--- config.mk ---
export PLATFORM = asap7
export DESIGN_NAME = gpu_frame_ctrl
export DESIGN_NICKNAME = d
export VERILOG_FILES = /design/src/rtl/gpu_frame_ctrl.sv
export SDC_FILE = /design/constraint.sdc
export NUM_CORES = 1
export LEC_CHECK = 0
export BUFFER_PORTS_ARGS = -buffer_cell BUFx2_ASAP7_75t_R
export CAP_MARGIN = 10
export CELL_PAD_IN_SITES_DETAIL_PLACEMENT = 0
export CELL_PAD_IN_SITES_GLOBAL_PLACEMENT = 1
export CORE_MARGIN = 0.75
export CORE_UTILIZATION = 49
export CORNER = TC
export CTS_BUF_LIST = BUFx8_ASAP7_75t_R
export CTS_CLUSTER_DIAMETER = 25
export CTS_CLUSTER_SIZE = 30
export DETAILED_ROUTE_END_ITERATION = 16
export PLACE_DENSITY = 0.85
export SLEW_MARGIN = 20
export SYNTH_ARGS = -nofsm -noshare
export SYNTH_HDL_FRONTEND = slang
export SYNTH_SLANG_ARGS = --single-unit
--- constraint.sdc ---
# times in ps, capacitances in fF
create_clock -name clk -period 420 [get_ports clk]
set_input_delay 63 -clock clk [delete_from_list [all_inputs] [get_ports clk]]
set_output_delay 63 -clock clk [all_outputs]
set_load 0.5 [all_outputs]
--- src/rtl/gpu_frame_ctrl.sv ---
// rtl/gpu_frame_ctrl.sv - per-frame button/time configuration offer to gpu_core
module gpu_frame_ctrl #(
  parameter int DB_CYCLES  = 250000,
  parameter int TIME_SHIFT = 5
) (
  input  logic        clk,
  input  logic        rst,
  input  logic        vsync_in,
  input  logic        btn_u,
  input  logic        btn_d,
  input  logic        btn_l,
  input  logic        btn_r,
  input  logic        cfg_ready,
  output logic        cfg_valid,
  output logic [3:0]  cfg_buttons,
  output logic [7:0]  cfg_time,
  output logic        frame_start,
  output logic [31:0] frame_timer,
  output logic [7:0]  dropped_frames
);

  localparam int CW = $clog2(DB_CYCLES + 1);
  localparam logic [CW-1:0] DB_LAST = CW'(DB_CYCLES - 1);

  typedef enum logic [1:0] {IDLE, ISSUE, DONE} state_t;

  state_t state, state_next;

  // bit order: 0=up, 1=down, 2=left, 3=right
  logic [3:0]         raw;
  logic [3:0]         sync1, sync2, db;
  logic [3:0][CW-1:0] db_cnt;
  logic [3:0]         delta;
  logic [3:0]         acc;
  logic               vsync_prev;
  logic               frame_event;
  logic               load, drop;
  logic [7:0]         slow_time;

  assign raw         = {btn_r, btn_l, btn_d, btn_u};
  assign frame_event = vsync_in & ~vsync_prev;
  assign slow_time   = frame_timer[TIME_SHIFT+7:TIME_SHIFT];

  // two-flop synchronizers and per-button debounce counters
  always_ff @(posedge clk) begin
    if (rst) begin
      sync1  <= '0;
      sync2  <= '0;
      db     <= '0;
      db_cnt <= '0;
    end else begin
      sync1 <= raw;
      sync2 <= sync1;
      for (int i = 0; i < 4; i++) begin
        if (sync2[i] != db[i]) begin
          if (db_cnt[i] == DB_LAST) begin
            db[i]     <= sync2[i];
            db_cnt[i] <= '0;
          end else begin
            db_cnt[i] <= db_cnt[i] + CW'(1);
          end
        end else begin
          db_cnt[i] <= '0;
        end
      end
    end
  end

  // signed button delta folded into 4 bits; opposing buttons cancel
  always_comb begin
    delta = 4'd0;
    if (db[0]) delta = delta + 4'd1;
    if (db[1]) delta = delta - 4'd1;
    if (db[2]) delta = delta - 4'd4;
    if (db[3]) delta = delta + 4'd4;
  end

  // rising-edge frame detect; counters advance as frame_start is raised
  always_ff @(posedge clk) begin
    if (rst) begin
      vsync_prev  <= 1'b1;
      frame_start <= 1'b0;
      frame_timer <= '0;
      acc         <= '0;
    end else begin
      vsync_prev  <= vsync_in;
      frame_start <= frame_event;
      if (frame_event) begin
        frame_timer <= frame_timer + 32'd1;
        acc         <= acc + delta;
      end
    end
  end

  // offer state register
  always_ff @(posedge clk) begin
    if (rst) state <= IDLE;
    else     state <= state_next;
  end

  // next state, payload load and overrun detection
  always_comb begin
    state_next = state;
    load       = 1'b0;
    drop       = 1'b0;
    cfg_valid  = (state == ISSUE);
    case (state)
      IDLE, DONE: begin
        if (frame_start) begin
          state_next = ISSUE;
          load       = 1'b1;
        end
      end
      ISSUE: begin
        if (frame_start) begin
          load = 1'b1;
          drop = ~cfg_ready;
        end else if (cfg_ready) begin
          state_next = DONE;
        end
      end
      default: state_next = IDLE;
    endcase
  end

  // payload registers and saturating overrun counter
  always_ff @(posedge clk) begin
    if (rst) begin
      cfg_buttons    <= '0;
      cfg_time       <= '0;
      dropped_frames <= '0;
    end else begin
      if (load) begin
        cfg_buttons <= acc;
        cfg_time    <= slow_time;
      end
      if (drop && dropped_frames != 8'hFF) begin
        dropped_frames <= dropped_frames + 8'd1;
      end
    end
  end

endmodule
==> results of run 1 <==
routing by layer:
metal / vias up / wire (um)
M3: 222 / 716
M7: - / 0
M6: 0 / 0
M4: 54 / 86
M5: 0 / 43
M2: 3173 / 585
M1: 2436 / -
cell type report:
class	instances	area (um^2)	share of cell area (%)
Multi-Input combinational cell	443	44.7	43.8
Sequential cell	144	42.0	41.1
Timing Repair Buffer	64	4.71	4.61
Clock buffer	19	3.32	3.26
Inverter	73	3.21	3.14
Tap cell	100	2.92	2.86
Clock inverter	12	1.24	1.21
metrics by stage:
step                hold WS [ps]  setup WS [ps]
floorplan                   48.9            110
global placement            49.4            100
finish                      18.9           95.0
CTS                         16.8           96.8
global route                14.3           86.6
detailed placement          49.7           95.2
power by group through the flow:
stage,logic [mW],registers [mW],clock network [mW]
after CTS,0.0187,0.413,0.331
after global routing,0.0196,0.413,0.343
after global placement,0.0185,0.427,0
final,0.0185,0.413,0.326
after detailed placement,0.0186,0.427,0
after floorplan,0.0148,0.427,0
worst max-delay path by stage:
stage	to	cells after the start	slack, ps
floorplan	db_cnt[15]	5	110
global placement	db_cnt[15]	5	100
detailed placement	db_cnt[15]	5	95
CTS	db_cnt[15]	5	97
global route	frame_timer[22]	5	87
finish	frame_timer[24]	5	95
synthesized netlist by cell type (2+ instances only):
| master | n | area [um^2] |
|---|---|---|
| AND2x2 | 37 | 3.24 |
| AND3x1 | 85 | 7.44 |
| AND4x1 | 3 | 0.306 |
| AO21x1 | 2 | 0.175 |
| AOI21x1 | 7 | 0.816 |
| BUFx2 | 21 | 1.53 |
| DFFHQNx1 | 144 | 42.0 |
| FAx1 | 2 | 0.408 |
| INVx1 | 73 | 3.19 |
| NAND2x1 | 75 | 6.56 |
| NOR2x1 | 9 | 0.787 |
| NOR3x1 | 2 | 0.321 |
| OA211x2 | 21 | 2.45 |
| OA21x2 | 2 | 0.204 |
| OAI21x1 | 28 | 3.27 |
| OR2x2 | 22 | 1.92 |
| OR3x1 | 54 | 4.72 |
| OR4x1 | 38 | 3.88 |
| OR5x1 | 16 | 1.87 |
| XNOR2x2 | 16 | 2.57 |
| XOR2x2 | 19 | 3.05 |
flip-flops by register name (all words and copies together) (netlist names), 4 cells and up:
register,count
acc,4
cfg_buttons,4
cfg_time,8
db,4
db_cnt,72
dropped_frames,8
frame_timer,32
sync1,4
sync2,4
cell families (layout without fill, tap and decap cells):
logic type,after synthesis,in the layout,share of synthesized area [%]
AOI/OAI and AO/OA,60,60,7.54
xor gates and xnor gates,36,36,6.32
adders and majority gates,3,3,0.589
buffers and inverters,96,168,5.41
DFF,144,144,45.8
and+or+nand+nor,344,344,34.3
worst reg2reg max path, stage by stage, from the launching register on:
cell and delay, ps:
DFFHQNx1 69, OR4x1 53, OR3x1 66, OR4x2 73
OR3x1 37, AOI21x1 13
==> run metrics, run 1 <==
clk sink count 144; Yosys cell types 28; run status complete, no violations; vias per cell 6.88; fin util 55.3%; R2R cell count 5; Post-Syn Nets 693; Antenna Cells 0; H-tree levels 4; Mapped Avg Cell Area 0.134 um^2; Nets 753; synthesized flop and latch total 144; site row count 50; Worst-path clk slew 18 ps; Top Ports 62; cell family with most CP delay simple AND/OR/NAND/NOR gates; CTS tree done; Clock power frac 43.0%; Root Driver BUFx8; sequential element share of the synthesized area 45.8%; GR peak layer M2; area growth from synthesis to layout 11.4%; vias 5885; GRT overflow 0; routability congestion estimate from global placement 0.565; hpwl dp 1.02 mm; FILL cells 955; final wirelength 1.43 mm; NetSw 0.173 mW; Synth Warn # 1; final setup fails 0; Slowest-stage cell, CP OR4x2; Setup crit start frame_timer[6]; Async S/R FF share, synth 0%; Pwr per Cell Area 7420 nW/um^2; cts repair resizes 0; Core Area 184 um^2; die extent in x 15.2 um; arrival time worst endpoint 374 ps; Max Fanout on Critical Path 13; post-synthesis cell area 91.6 um^2; RSZ-0062 raised after global routing false; worst path cell trace OR4x1 -> OR3x1 -> OR4x2 -> OR3x1 -> AOI21x1; DRC viols 0; Slew HR 56.9%; Worst Hold Launch btn_l; Logic pwr share 2.4%; Hold Path End sync1[2]; maximum clock frequency 3.08 GHz; Initial Util 49.7%; CP endpoint kind flip-flop; antenna viol nets, final 0; reg2reg end frame_timer[24]; vias in the first global route 5703; max-slew violations 0; total design power 0.757 mW; Die Ht 15.2 um; CP Class reg2reg; CP peak stage delay 71 ps; Inserted Clock Buffers 17; most common cell after layout, fill and taps aside DFFHQNx1; fin crit period 325 ps; WP data required 469 ps; DRT iter0 DRCs 185; IR drop worst, VDD 0.00255 V; area of the die 230 um^2; gr usage total 7.90%; Hold Buf Count CTS 0; Clock Path Buffers 2; setup TNS 0 ps; Hold Crit Class in2reg; clock skew 5.34 ps; Main synth FF type DFFHQNx1; clock latency at the later pin of the worst-skew pair 64 ps; DRT Pass-1 Iters 4; I/O Buffers 61; LEAKAGE 96.1 nW; most frequent cells in the layout DFFHQNx1, AND3x1, NAND2x1, INVx1, BUFx2; share of layout cells above drive strength 1 28.5%; M2 GRT Util 17.1%; Startpoint Class flip-flop; R2R Setup Slk 95 ps; measured slew at the worst slew-check pin 138 ps; number of buffer and inverter stages on the critical path 0; Post-DP Area 97.5 um^2; synthesized instance count 683; Int Pwr 0.584 mW; Flop pwr share 54.6%; first-pass GRT wire length 2.42 mm; Setup Fix Bufs, Post-CTS 0; sw frac 22.8%; placed insts 824; final instance area 102 um^2; largest net degree at the start of global routing 60; drt wl/cell 1.67 um; Worst Hold Path Cells 2; M3 Usage GRT 15.9%; Final Hold Viols 0; Final Non-Filler Cells 855; grt M4 use 3.00%; FF-to-FF Start frame_timer[6]; final period utilization 77.4%; Most Frequent Cell on Critical Path OR3x1; Max-Cap Viols 0
(Power assumes the default switching activity.)
==> run 2, diff against run 1 <==
--- a/config.mk
+++ b/config.mk
@@ -5,6 +5,7 @@
 export SDC_FILE = /design/constraint.sdc
 export NUM_CORES = 1
 export LEC_CHECK = 0
+export ABC_AREA = 1
 export BUFFER_PORTS_ARGS = -buffer_cell BUFx2_ASAP7_75t_R
 export CAP_MARGIN = 10
 export CELL_PAD_IN_SITES_DETAIL_PLACEMENT = 0
==> constraint.sdc (replaced) <==
# times in ps, capacitances in fF
create_clock -name clk -period 320 [get_ports clk]
set_input_delay 48 -clock clk [delete_from_list [all_inputs] [get_ports clk]]
set_output_delay 48 -clock clk [all_outputs]
set_load 0.5 [all_outputs]
==> run metrics, run 2 <==
most frequent cell after synthesis DFFHQNx1; cts repair resizes 0 (unchanged); CP Depth 10 (+5); total design power 0.986 mW (+30%); clock latency at the later pin of the worst-skew pair 65 ps (about the same); Worst-path clk slew 17 ps (about the same); Mapped Avg Cell Area 0.124 um^2 (-7.8%); Inserted Clock Buffers 17 (unchanged); die extent in x 16.7 um (+10%); synthesized flop and latch total 144 (unchanged); Initial Util 49.5% (-0.22 points); site row count 56 (+12%); setup TNS 0 ps (unchanged); Main synth FF type DFFHQNx1; worst path cell trace INVx1 -> NOR2x1 -> XOR2x2 -> XOR2x2 -> FAx1 -> INVx1 -> AOI21x1 -> OAI21x1 -> AND2x2 -> NOR2x1; Top Ports 62 (unchanged); Hold Buf Count CTS 0 (unchanged); CP Class reg2reg; IR drop worst, VDD 0.00340 V (+33%); post-synthesis cell area 113 um^2 (+24%); cell family with most CP delay XOR/XNOR gates; cell taking the most area after synthesis DFFHQNx1; M3 routed WL 795 um (+11%); Synth Warn # 1 (unchanged); H-tree levels 4 (unchanged); Slowest-stage cell, CP DFFHQNx1; gr usage total 7.83% (-0.068 points); Nets 992 (+32%); sequential element share of the synthesized area 37.0% (-8.8 points); Slew HR 60.5% (+3.6 points); Core Area 229 um^2 (+24%); Clock Path Buffers 2 (unchanged); RSZ-0062 raised after global routing false; largest net degree at the start of global routing 31 (-48%); placed insts 1073 (+30%); M2 wire length 769 um (+31%); drt wl/cell 1.55 um (-7.5%); maximum clock frequency 3.43 GHz (+11%); synthesized instance count 917 (+34%); most frequent cells in the layout DFFHQNx1, INVx1, NOR2x1, NAND2x1, BUFx2; Max-Cap Viols 0 (unchanged); number of buffer and inverter stages on the critical path 2 (+2); I/O Buffers 61 (unchanged); Antenna Cells 0 (unchanged); clock skew 6.67 ps (+1.32 ps); CP peak stage delay 62 ps (-9 ps); main area contributors after synthesis DFFHQNx1, NOR2x1, NAND2x1; most common cell after layout, fill and taps aside DFFHQNx1; final period utilization 91.1% (+14 points); max reg flops 72 (unchanged); Final Hold Viols 0 (unchanged); area of the die 279 um^2 (+21%); DRT Pass-1 Iters 4 (unchanged); arrival time worst endpoint 345 ps (-29 ps); measured slew at the worst slew-check pin 126 ps (-11.6 ps); biggest regs db_cnt: 72 flops, frame_timer: 32 flops; clk sink count 144 (unchanged); first-pass GRT wire length 2.94 mm (+21%); vias 6948 (+18%); M4 routed WL 108 um (+26%); Max Fanout on Critical Path 4 (-9); final wirelength 1.71 mm (+20%); Root Driver BUFx8; R2R cell count 10 (+5); DRT iter0 DRCs 106 (-43%); antenna viol nets, final 0 (unchanged); CP endpoint kind flip-flop; Pwr per Cell Area 7970 nW/um^2 (+7.4%); vias per cell 6.28 (-8.7%); largest reg by FF count db_cnt; share of the synthesized area in the top cell type 37.0% (-8.8 points); Worst Hold Path Cells 2 (unchanged); Post-Syn Nets 927 (+34%); DRC viols 0 (unchanged); max-slew violations 0 (unchanged); Die Ht 16.7 um (+10%); WP data required 373 ps (-95 ps); Setup Fix Bufs, Post-CTS 0 (unchanged); routability congestion estimate from global placement 0.547 (-3.2%); share of layout cells above drive strength 1 24.7% (-3.7 points); fin crit period 292 ps (-33.5 ps); area growth from synthesis to layout 9.02%; Post-synth top cells DFFHQNx1, INVx1, NOR2x1; run status complete, no violations; LEAKAGE 108 nW (+12%); hpwl dp 1.30 mm (+28%); CTS tree done; vias in the first global route 6693 (+17%); Yosys cell types 35 (+25%); Async S/R FF share, synth 0% (unchanged); Startpoint Class flip-flop; GRT overflow 0 (unchanged); Final Non-Filler Cells 1106 (+29%); final setup fails 0 (unchanged); Hold Crit Class in2reg
## run 2: area by class of cell
cell class	instances	area [um^2]
sequential	144	42.0
timing repair buffer	69	5.12
clock inverter	14	1.15
multi-input combinational	606	62.8
fill	1231	106
clock buffer	17	2.97
inverter	144	6.39
tap	112	3.27
## run 2: path summary, 6_finish.rpt
check,slack [ps],startpoint,endpoint
setup / recovery,28,db[0],acc[3]
hold / removal,6,vsync_in,frame_start
setup reg to reg,28,db[0],acc[3]
hold reg to reg,47,sync1[1],sync2[1]
## run 2: layer usage
| metal | share of wire [%] | track usage, % | up-vias |
|---|---|---|---|
| M1 | - | - | 3003 |
| M2 | 45 | 18.8 | 3671 |
| M3 | 46 | 15.0 | 214 |
| M4 | 6.3 | 2.54 | 60 |
| M5 | 2.4 | 1.98 | 0 |
| M6 | 0 | 0 | 0 |
| M7 | 0 | 0 | - |
## run 2: cell families (layout without fill, tap and decap cells)
kind of cell | count (synthesis) | in the layout | synth area share, %
buffers and inverters | 167 | 244 | 7.63
xor gates and xnor gates | 30 | 30 | 4.24
DFF | 144 | 144 | 37.0
AOI/OAI and AO/OA | 134 | 134 | 12.9
and+or+nand+nor | 439 | 439 | 37.7
adders and majority gates | 3 | 3 | 0.475
## run 2: stage by stage
stage	hold WS, ps	area, um^2	setup WS [ps]	utilization [%]
after global routing	1.85	124	13.6	53.9
after detailed placement	49.2	119	23.2	52.1
after global placement	49.3	119	27.1	52.1
after CTS	0.609	124	26.8	53.9
after floorplan	48.9	113	34.6	-
final	5.64	124	28.4	53.9
## run 2: power breakdown
part           switching [mW]  internal, mW  leakage, nW
combinational          0.0197        0.0133         70.8
clock                   0.212         0.199         5.36
sequential            0.00282         0.538         31.6
total                   0.235         0.751          108
